==> src/rtl/mem_wb_ctrl.sv <==
// MEM/WB stage controller: issues data-memory accesses for loads/stores, stalls EX while
// an access is outstanding, and registers the writeback fields for the register file.
module mem_wb_ctrl #(
  parameter int unsigned TIMEOUT = 16
) (
  input  logic        clk_i,
  input  logic        rst_i,
  input  logic        ex_valid_i,
  input  logic        ex_rmem_i,
  input  logic        ex_wmem_i,
  input  logic        ex_wreg_i,
  input  logic [4:0]  ex_rn_i,
  input  logic [31:0] ex_alu_i,
  input  logic [31:0] ex_sd_i,
  output logic        stall_o,
  output logic        mem_req_o,
  output logic        mem_we_o,
  output logic [31:0] mem_addr_o,
  output logic [31:0] mem_wdata_o,
  input  logic [31:0] mem_rdata_i,
  input  logic        mem_ack_i,
  output logic        wb_we_o,
  output logic [4:0]  wb_rn_o,
  output logic [31:0] wb_r_o,
  output logic [31:0] wb_di_o,
  output logic        wb_m2reg_o,
  output logic        err_o
);

  typedef enum logic {StIdle, StAccess} state_e;

  localparam logic [7:0] CntLast = 8'(TIMEOUT - 1);

  state_e      state_q, state_d;
  logic [7:0]  cnt_q, cnt_d;
  logic        mem_req_q, mem_req_d;
  logic        mem_we_q, mem_we_d;
  logic [31:0] mem_addr_q, mem_addr_d;
  logic [31:0] mem_wdata_q, mem_wdata_d;
  logic        wb_we_q, wb_we_d;
  logic [4:0]  wb_rn_q, wb_rn_d;
  logic [31:0] wb_r_q, wb_r_d;
  logic [31:0] wb_di_q, wb_di_d;
  logic        wb_m2reg_q, wb_m2reg_d;
  logic        err_q, err_d;
  logic        stall;

  logic mem_op, aligned, issue, cnt_last;

  assign mem_op   = ex_rmem_i | ex_wmem_i;
  assign aligned  = (ex_alu_i[1:0] == 2'b00);
  assign issue    = ex_valid_i & mem_op & aligned;
  assign cnt_last = (cnt_q == CntLast);

  // State register
  always_ff @(posedge clk_i or posedge rst_i) begin
    if (rst_i) begin
      state_q <= StIdle;
      cnt_q   <= '0;
    end else begin
      state_q <= state_d;
      cnt_q   <= cnt_d;
    end
  end

  // Next-state and access counter
  always_comb begin
    state_d = state_q;
    cnt_d   = cnt_q;
    unique case (state_q)
      StIdle: begin
        cnt_d = '0;
        if (issue) state_d = StAccess;
      end
      StAccess: begin
        if (mem_ack_i || cnt_last) begin
          state_d = StIdle;
          cnt_d   = '0;
        end else begin
          cnt_d = cnt_q + 8'd1;
        end
      end
      default: state_d = StIdle;
    endcase
  end

  // Outputs and registered memory/writeback fields
  always_comb begin
    stall       = 1'b0;
    err_d       = 1'b0;
    mem_req_d   = mem_req_q;
    mem_we_d    = mem_we_q;
    mem_addr_d  = mem_addr_q;
    mem_wdata_d = mem_wdata_q;
    wb_we_d     = wb_we_q;
    wb_rn_d     = wb_rn_q;
    wb_r_d      = wb_r_q;
    wb_di_d     = wb_di_q;
    wb_m2reg_d  = wb_m2reg_q;
    unique case (state_q)
      StIdle: begin
        if (!ex_valid_i) begin
          wb_we_d = 1'b0;
        end else if (!mem_op) begin
          wb_we_d    = ex_wreg_i;
          wb_rn_d    = ex_rn_i;
          wb_r_d     = ex_alu_i;
          wb_m2reg_d = 1'b0;
        end else if (!aligned) begin
          wb_we_d = 1'b0;
          err_d   = 1'b1;
        end else begin
          stall       = 1'b1;
          mem_req_d   = 1'b1;
          mem_we_d    = ex_wmem_i;
          mem_addr_d  = ex_alu_i;
          mem_wdata_d = ex_sd_i;
          wb_we_d     = 1'b0;
        end
      end
      StAccess: begin
        wb_we_d = 1'b0;
        // Ack takes priority over the timeout in the same cycle
        if (mem_ack_i) begin
          mem_req_d  = 1'b0;
          mem_we_d   = 1'b0;
          wb_di_d    = mem_rdata_i;
          wb_r_d     = mem_addr_q;
          wb_rn_d    = ex_rn_i;
          wb_we_d    = ~mem_we_q & ex_wreg_i;
          wb_m2reg_d = ~mem_we_q;
        end else if (cnt_last) begin
          mem_req_d = 1'b0;
          mem_we_d  = 1'b0;
          err_d     = 1'b1;
        end else begin
          stall = 1'b1;
        end
      end
      default: ;
    endcase
  end

  always_ff @(posedge clk_i or posedge rst_i) begin
    if (rst_i) begin
      mem_req_q   <= 1'b0;
      mem_we_q    <= 1'b0;
      mem_addr_q  <= '0;
      mem_wdata_q <= '0;
      wb_we_q     <= 1'b0;
      wb_rn_q     <= '0;
      wb_r_q      <= '0;
      wb_di_q     <= '0;
      wb_m2reg_q  <= 1'b0;
      err_q       <= 1'b0;
    end else begin
      mem_req_q   <= mem_req_d;
      mem_we_q    <= mem_we_d;
      mem_addr_q  <= mem_addr_d;
      mem_wdata_q <= mem_wdata_d;
      wb_we_q     <= wb_we_d;
      wb_rn_q     <= wb_rn_d;
      wb_r_q      <= wb_r_d;
      wb_di_q     <= wb_di_d;
      wb_m2reg_q  <= wb_m2reg_d;
      err_q       <= err_d;
    end
  end

  // Stall is combinational, so it is masked directly while reset is held
  assign stall_o     = stall & ~rst_i;
  assign mem_req_o   = mem_req_q;
  assign mem_we_o    = mem_we_q;
  assign mem_addr_o  = mem_addr_q;
  assign mem_wdata_o = mem_wdata_q;
  assign wb_we_o     = wb_we_q;
  assign wb_rn_o     = wb_rn_q;
  assign wb_r_o      = wb_r_q;
  assign wb_di_o     = wb_di_q;
  assign wb_m2reg_o  = wb_m2reg_q;
  assign err_o       = err_q;

endmodule

==> config.mk <==
export PLATFORM = ihp-sg13g2
export DESIGN_NAME = mem_wb_ctrl
export DESIGN_NICKNAME = d
export VERILOG_FILES = /design/src/rtl/mem_wb_ctrl.sv
export SDC_FILE = /design/constraint.sdc
export NUM_CORES = 1
export LEC_CHECK = 0
export CORE_MARGIN = 30
export CORE_UTILIZATION = 61
export DETAILED_ROUTE_END_ITERATION = 10
export DONT_BUFFER_PORTS = 1
export PLACE_DENSITY = 0.83
export SYNTH_ARGS = -nofsm -noshare
export SYNTH_HDL_FRONTEND = slang
export SYNTH_SLANG_ARGS = --single-unit
==> constraint.sdc <==
create_clock -name clk_i -period 3.9 [get_ports clk_i]
set_clock_uncertainty 0.05 [all_clocks]
set_input_delay 0 -clock clk_i [delete_from_list [all_inputs] [get_ports clk_i]]
set_output_delay 0 -clock clk_i [all_outputs]
set_load 0.02 [all_outputs]
==> results of run 1 <==
## critical path: cells and delay by family (launching register included)
family,cells,cell delay (ps)
buf+inv,5,1350
flops,1,200
mux,1,220
simple gates,1,200
## cell type report
| cell class | instances | share of cell area, % |
|---|---|---|
| flip-flops and latches | 147 | 50.5 |
| clock buffers | 49 | 6.00 |
| inverters | 2 | 0.0763 |
| multi-input cells | 210 | 24.0 |
| repair buffers | 192 | 19.0 |
| clock inverters | 13 | 0.496 |
## report_power, final
part,internal [uW],switching [uW]
registers,2470,430
logic,306,139
clock network,620,451
total,3400,1020
## placed cells by master, fill, tap and decap left out, types with 5 or more instances in the layout
master | Yosys | final
buf_1 | 5 | 47
buf_4 | 7 | 33
buf_8 | 4 | 16
dfrbpq_1 | 147 | 147
dlygate4sd3_1 | 0 | 145
inv_1 | 2 | 15
mux2_1 | 164 | 164
nand2_1 | 5 | 5
nor2_1 | 9 | 9
xor2_1 | 5 | 5
## repair_timing
item	CTS	global route
hold endpoints to repair	149	55
hold buffers	101	44
setup buffers	0	0
## cells by family after synthesis
family,after synthesis
multiplexers,164
buffers and inverters,24
XOR/XNOR,7
AO/OA/AOI/OAI,7
flip-flops,147
AND/OR/NAND/NOR,32
## metal layers
| metal | wire (um) | up-vias | global-route usage [%] |
|---|---|---|---|
| Metal5 | 7 | - | 0 |
| Metal4 | 1020 | 2 | 0.264 |
| Metal3 | 12100 | 137 | 13.9 |
| Metal2 | 17600 | 2147 | 24.9 |
| Metal1 | - | 1932 | - |
## final timing paths
kind	to	depth (start not counted)	slack, ps	start
min in group asynchronous	cnt_q[6]$_DFF_PP0_	2	190	rst_i
max reg2reg	wb_di_o[9]$_DFFE_PP0P_	7	1770	state_q$_DFF_PP0_
max in group asynchronous	wb_rn_o[1]$_DFFE_PP0P_	6	2570	rst_i
min	stall_o	1	20	rst_i
min reg2reg	cnt_q[0]$_DFF_PP0_	1	270	cnt_q[0]$_DFF_PP0_
max	wb_di_o[9]$_DFFE_PP0P_	7	1770	state_q$_DFF_PP0_
## state kept, by name, indices dropped and copies added, names as in the netlist
register     cells
wb_rn_o          5
mem_wdata_o     32
wb_di_o         32
cnt_q            8
wb_m2reg_o       1
mem_addr_o      32
wb_we_o          1
err_o            1
state_q          1
mem_we_o         1
wb_r_o          32
mem_req_o        1
## metrics by stage
step	hold slack, ps	total power [uW]	std cells	worst slack (ps)	util (%)
6_report	18.5	4420	613	1770	80.6
5_1_grt	-10.4	4540	613	1670	80.6
3_5_place_dp	25.6	3210	406	2090	62.0
4_1_cts	-349	4330	569	2090	76.5
2_1_floorplan	5.89	3060	381	1140	-
3_3_place_gp	25.5	3190	406	2190	62.0
==> impl_metrics.toml, run 1 <==
[sta]
slew_viol_final = 0
final-hold-violation-count = 0
timing.final.crit_share_pct = 54.5
relSlewSlack_pct = 89.1
rsz0062_at_grt = "no"
drv_fanout = 1
period_minus_slack_ps = 2130
fin_tns_setup_ps = 0
tightest_slew_ps = 274
clock.fmax_mhz = 470
finalSetupViolCount = 0

[outcome]
status = "complete, but fails checks"
violations = "max-fanout violations"

[yosys]
synthFlopType = "dfrbpq_1"
syn_area_per_cell_sq_um = 29.0
synth_seq_cells = 147
netlist.area_leader.share_pct = 65.3
post-synth-top-count-cell = "mux2_1"
synth_warnings = 1
synth_compound_area_share_pct = 0.576
synthMuxAreaShare_pct = 27.0
yosys-top-cells-count = "mux2_1 (164), dfrbpq_1 (147), nor2_1 (9), buf_4 (7)"
synth_nets = 489
synth_comb_area_leader = "multiplexers"
yosys.area_share.xor_xnor_pct = 0.921
synthCells = 381
synth-simple-area-share_pct = 2.58
synth-seq-area-share_pct = 65.3
synth_largest_area_cell = "dfrbpq_1"
synth.distinct_cells = 24
synthTopCellsByArea = "dfrbpq_1 (65%), mux2_1 (27%), buf_16 (1.2%)"
netlist_area_sq_mm = 0.0110

[critical_path]
critical_path_class = "reg2reg"
cp.arrival_ps = 2390
path_cells = "buf_1, nand2_1, buf_1, buf_1, buf_1, mux2_1, dlygate4sd3_1"
timing.critical_path.mode_cell = "buf_1"
critPathLaunchType = "flip-flop"
max_stage_delay_ps = 390
cp.required_ps = 4160
endpoint_kind = "flip-flop"
cp_max_fo = 8
cp_slowest_cell = "dlygate4sd3_1"

[place]
place_congestion = 0.602
dp_hpwl_um = 19600
io_buffers = 0
dpl-instance-area_sq_mm = 0.0110

[layout]
final_cell_area_sq_mm = 0.0143
seq_area_sq_mm = 0.00720
nets = 710
syn_to_final_growth_pct = 29.4
multi_input_area_sq_mm = 0.00343
drive_above_1_share_pct = 8.16
fill_cells = 529
diodes = 0

[floorplanning]
n_tap_cell = 0
initial_core_util_pct = 62.3
fp.coreArea_sq_mm = 0.0177
die_h_um = 194
dieArea_sq_mm = 0.0378
top_level_ports = 247
core.rowCount = 35
dieWidth_um = 194

[global_routing]
overflow = 0
grt_pass1_wl_um = 38600
grt_max_degree = 17
grt_antenna_before_repair = 0
first_global_vias = 4149
gr-usage-all-layers_pct = 9.45

[drt]
routedWlPerCell_um = 50.1
avgViaCountPerCell = 6.88
drt_iter0_markers = 277
finalWirelength_um = 30700
drt_first_pass_iters = 4
drtAntennaViolNets = 0
drc = 0
dr_total_vias = 4218

[clock_tree]
clock_latency_ps = 430
cts-root-buf = "buf_4"
cts.clk_slew.worst_paths_ps = 50
clock_path_buffers = 3
cts_tree = "built"
cts_buffers = 49
cts-resized-gates = 0
cts_sinks = 147
htree_levels = 5

[flow_run]
cap_violations = 0

[power_and_ir_drop]
p_leak_uw = 0.373
power_density_mw_per_mm2 = 309
peakVddDrop_mv = 3.85

[min_path]
hold_class = "in2out"
No activity file was read; power rests on OpenSTA's default activity.
==> run 2: changes to the inputs <==
- clock period: 3.9 -> 2.1 ns (I/O delays scaled with it)
==> impl_metrics.toml, run 2 (synthesized netlist as in run 1, its figures left out) <==
[outcome]
status = "complete, but fails checks"
violations = "max-fanout violations"

[drt]
drc = 0
routedWlPerCell_um = 49.2
drt_iter0_markers = 314
drtAntennaViolNets = 0
dr_total_vias = 4163
avgViaCountPerCell = 6.88
finalWirelength_um = 29700
drt_first_pass_iters = 4

[floorplanning]
initial_core_util_pct = 62.3
core.rowCount = 35
fp.coreArea_sq_mm = 0.0177
dieWidth_um = 194
die_h_um = 194
top_level_ports = 247
n_tap_cell = 0
dieArea_sq_mm = 0.0378

[global_routing]
grt_pass1_wl_um = 39600
grt_max_degree = 17
first_global_vias = 4150
grt_antenna_before_repair = 0
overflow = 0
gr-usage-all-layers_pct = 9.70

[place]
io_buffers = 0
placed_cells = 410
place_congestion = 0.620
dp_hpwl_um = 19400

[power_and_ir_drop]
peakVddDrop_mv = 5.74
netSwitchingPower_uw = 1880
power_frac_clock_pct = 24.4
combPwrFrac_pct = 9.7
power_density_mw_per_mm2 = 578
seqPwrFrac_pct = 65.9
p_sw_share_pct = 23.0
p_leak_uw = 0.374
p_int_uw = 6290

[critical_path]
path_cells = "nand2_1, buf_1, buf_1, buf_1, mux2_1, dlygate4sd3_1"
cp.required_ps = 2360
max_stage_delay_ps = 380
cp_max_fo = 8
timing.critical_path.mode_cell = "buf_1"
endpoint_kind = "flip-flop"
critPathLaunchType = "flip-flop"
cp.arrival_ps = 2130
critical_path_class = "reg2reg"
cp_slowest_cell = "dlygate4sd3_1"

[sta]
relSlewSlack_pct = 88.5
tightest_slew_ps = 287
clock.fmax_mhz = 534
timing.final.crit_share_pct = 89.1
rsz0062_at_grt = "no"
final-hold-violation-count = 0
drv_fanout = 1
fin_tns_setup_ps = 0
finalSetupViolCount = 0
period_minus_slack_ps = 1870
slew_viol_final = 0

[layout]
drive_above_1_share_pct = 9.09
syn_to_final_growth_pct = 27.9
diodes = 0
final_common_cell = "mux2_1"
nets = 702
final_cells = 605
mostFrequentLayoutCells = "mux2_1 (164), dfrbpq_1 (147), dlygate4sd3_1 (133)"

[clock_tree]
cts-root-buf = "buf_4"
cts.clk_slew.worst_paths_ps = 40
cts_sinks = 147
htree_levels = 5
cts_tree = "built"
cts-resized-gates = 0
cts_setup_buffers = 0
cts_buffers = 49
clock_path_buffers = 3
clock_latency_ps = 430

[min_path]
hold_class = "in2out"

[flow_run]
cap_violations = 0
[run 2: cell count changes in the layout (fill, tap and decap cells not counted)]
cell | previous run | this run
dlygate4sd3_1 | 145 | 133
buf_2 | 0 | 4
inv_2 | 0 | 1
inv_1 | 15 | 14
[run 2: critical path, delay by kind of cell, from the launching register on]
| kind | cells | cell delay, ps |
|---|---|---|
| buf+inv | 4 | 1170 |
| mux | 1 | 220 |
| flops | 1 | 180 |
| simple gates | 1 | 150 |
[run 2: worst paths after layout]
check	end	cells after the start	startpoint	slack (ps)
worst min-delay path	stall_o	1	rst_i	20
worst max-delay path	wb_di_o[7]$_DFFE_PP0P_	6	state_q$_DFF_PP0_	230
min in group asynchronous	wb_di_o[24]$_DFFE_PP0P_	3	rst_i	280
worst max register to register	wb_di_o[7]$_DFFE_PP0P_	6	state_q$_DFF_PP0_	230
max in group asynchronous	wb_di_o[26]$_DFFE_PP0P_	5	rst_i	1140
worst min register to register	cnt_q[0]$_DFF_PP0_	1	cnt_q[0]$_DFF_PP0_	270
[run 2: metrics by stage]
stage	worst slack, ps	hold slack, ps	power [uW]	utilization, %	instance area, sq um
floorplan	563	5.89	5670	-	11000
global placement	686	22.3	5920	62.2	11000
detailed placement	639	20.3	5960	62.2	11000
CTS	286	-349	8030	76.7	13600
global route	146	-2.80	8400	79.7	14100
finish	228	23.1	8160	79.7	14100
[run 2: per-layer routing]
metal | up-vias | track usage, % | wire (um)
Metal1 | 1908 | - | -
Metal2 | 2137 | 26.0 | 16800
Metal3 | 118 | 14.1 | 12000
Metal4 | 0 | 0 | 979
Metal5 | - | 0 | 0
[run 2: area by class of cell]
| class | instances | area [sq um] |
|---|---|---|
| Clock inverter | 13 | 70.8 |
| Multi-Input combinational cell | 210 | 3430 |
| Sequential cell | 147 | 7200 |
| Timing Repair Buffer | 184 | 2550 |
| Clock buffer | 49 | 856 |
| Inverter | 2 | 12.7 |
| Fill cell | 547 | 3600 |
[run 2: what timing repair did]
| item | CTS | global route |
|---|---|---|
| hold buffers | 101 | 32 |
| endpoints found under the hold margin | 179 | 79 |
| setup endpoints to repair | 0 | 0 |
[run 2: power groups by stage]
stage          logic (uW)  registers (uW)  clock network, uW
2_1_floorplan         489            5180                  0
3_3_place_gp          520            5400                  0
3_5_place_dp          541            5420                  0
4_1_cts               709            5380               1950
5_1_grt               848            5440               2110
6_report              795            5380               1990
==> run 3: changes to the inputs <==
- ABC_AREA: default -> 1
==> impl_metrics.toml, run 3 <==
[outcome]
status = "complete, but fails checks"
violations = "max-fanout violations"

[floorplanning]
n_tap_cell = 0
initial_core_util_pct = 62.4
core.rowCount = 35
dieArea_sq_mm = 0.0381
top_level_ports = 247
die_h_um = 195
fp.coreArea_sq_mm = 0.0178
dieWidth_um = 195

[power_and_ir_drop]
p_leak_uw = 0.375
peakVddDrop_mv = 7.93
power.total_uw = 7990
power_density_mw_per_mm2 = 565

[global_routing]
grt_max_degree = 17
use_metal3_pct = 15.6
use_metal4_pct = 0.194
grt_antenna_before_repair = 0
gr-usage-all-layers_pct = 10.0
overflow = 0
top_usage_layer = "Metal2"
metal2_usage_pct = 25.3
first_global_vias = 4746
grt_pass1_wl_um = 41700

[yosys]
synth_warnings = 1
synth_compound_area_share_pct = 5.73
netlist_area_sq_mm = 0.0111
synthTopCellsByArea = "dfrbpq_1 (65%), mux2_1 (16%), o21ai_1 (5.1%)"
yosys.area_share.xor_xnor_pct = 0
synth-seq-area-share_pct = 64.7
syn_area_per_cell_sq_um = 22.3
synthFlopType = "dfrbpq_1"
synth-simple-area-share_pct = 7.74
synth_comb_area_leader = "multiplexers"
synth.distinct_cells = 25
post-synth-top-count-cell = "dfrbpq_1"
synthCells = 499
yosys-top-cells-count = "dfrbpq_1 (147), mux2_1 (99), nand2_1 (70), o21ai_1 (62), inv_1 (46)"
synth_nets = 607
synth_seq_cells = 147
netlist.area_leader.share_pct = 64.7
synth_largest_area_cell = "dfrbpq_1"
synthMuxAreaShare_pct = 16.1

[critical_path]
path_buf_inv = 5
endpoint_kind = "flip-flop"
critical_path_class = "reg2reg"
cp.arrival_ps = 2170
critPathLaunchType = "flip-flop"
max_stage_delay_ps = 410
cp.required_ps = 2350
cp_max_fo = 8
path_cells = "inv_4, nand2_2, a21oi_2, dlygate4sd3_1, nand2_2, buf_2, buf_1, nand2_1, o21ai_1, dlygate4sd3_1"
r2r_slack_ps = 180
crit_family = "buffers and inverters"
cp_slowest_cell = "dlygate4sd3_1"

[sta]
rsz0062_at_grt = "no"
slew_viol_final = 0
relSlewSlack_pct = 89.9
clock.fmax_mhz = 520
final-hold-violation-count = 0
worst_slack_ps = 177
drv_fanout = 1
fin_tns_setup_ps = 0
period_minus_slack_ps = 1920
finalSetupViolCount = 0
tightest_slew_ps = 253
timing.final.crit_share_pct = 91.6

[layout]
fin_util_pct = 79.3
final_common_cell = "dfrbpq_1"
syn_to_final_growth_pct = 27.0
drive_above_1_share_pct = 9.21
fill_cells = 569
diodes = 0
mostFrequentLayoutCells = "dfrbpq_1 (147), dlygate4sd3_1 (122), mux2_1 (99)"
nets = 814
final_cell_area_sq_mm = 0.0141

[clock_tree]
cts_buffers = 49
clock_latency_ps = 420
htree_levels = 5
cts_tree = "built"
clock_path_buffers = 3
cts-root-buf = "buf_4"
cts_setup_buffers = 0
cts.clk_slew.worst_paths_ps = 40
cts_sinks = 147

[drt]
avgViaCountPerCell = 6.53
drt_iter0_markers = 311
finalWirelength_um = 29800
routedWlPerCell_um = 41.5
drtAntennaViolNets = 0
drc = 0
dr_total_vias = 4684
drt_first_pass_iters = 4

[min_path]
hold_class = "in2reg"

[place]
dp_slack_ps = 539
dpl-instance-area_sq_mm = 0.0112
place_congestion = 0.607
io_buffers = 0
dp_hpwl_um = 20700

[flow_run]
cap_violations = 0
==> run 3: power by group <==
group,internal [uW],switching (uW),total [uW]
logic,455,270,725
clock network,1150,795,1950
registers,4560,757,5320
==> run 3: metal layers <==
metal	share of wire [%]	wire, um	up-vias
Metal1	-	-	2215
Metal5	0	0	-
Metal2	53	15800	2325
Metal3	43	12900	144
Metal4	3.4	1010	0
==> run 3: timing repair <==
| item | in CTS | in global routing |
|---|---|---|
| gates resized for setup | 0 | 2 |
| hold buffers | 117 | 5 |
| setup endpoints to repair | 0 | 2 |
| hold endpoints to repair | 164 | 5 |
==> run 3: path summary, 6_finish.rpt <==
path | start | endpoint | cells after the start
worst min-delay path | ex_sd_i[3] | mem_wdata_o[3]$_DFFE_PP0P_ | 2
worst min register to register | cnt_q[2]$_DFF_PP0_ | cnt_q[2]$_DFF_PP0_ | 2
min in group asynchronous | rst_i | wb_r_o[26]$_DFFE_PP0P_ | 3
worst max-delay path | state_q$_DFF_PP0_ | mem_addr_o[19]$_DFFE_PP0P_ | 10
max in group asynchronous | rst_i | mem_addr_o[20]$_DFFE_PP0P_ | 5
worst max register to register | state_q$_DFF_PP0_ | mem_addr_o[19]$_DFFE_PP0P_ | 10
==> run 3: cell type report <==
| cell class | count | area [sq um] | area share (%) |
|---|---|---|---|
| Sequential cell | 147 | 7200 | 50.9 |
| Multi-Input combinational cell | 277 | 3310 | 23.4 |
| Timing Repair Buffer | 183 | 2440 | 17.3 |
| Clock buffer | 49 | 856 | 6.05 |
| Inverter | 48 | 270 | 1.91 |
| Clock inverter | 13 | 70.8 | 0.500 |
==> run 3: per-stage QoR <==
step / hold WS [ps] / cells
after detailed placement: 19.8 / 533
final: 27.4 / 717
after floorplan: 5.89 / 499
after global placement: 21.0 / 533
after CTS: 0.839 / 712
after global routing: 4.85 / 717
==> run 3: cell families after synthesis <==
kind of cell / Yosys count
and+or+nand+nor: 109
muxes: 99
DFF: 147
AOI/OAI and AO/OA: 69
buffers and inverters: 75
==> run 3: worst register-to-register path, delay by kind of cell, from the launching register on <==
family          cells  stage delay, ps
compound gates      2              80
simple gates        3             210
flops               1             280
buf+inv             5            1200
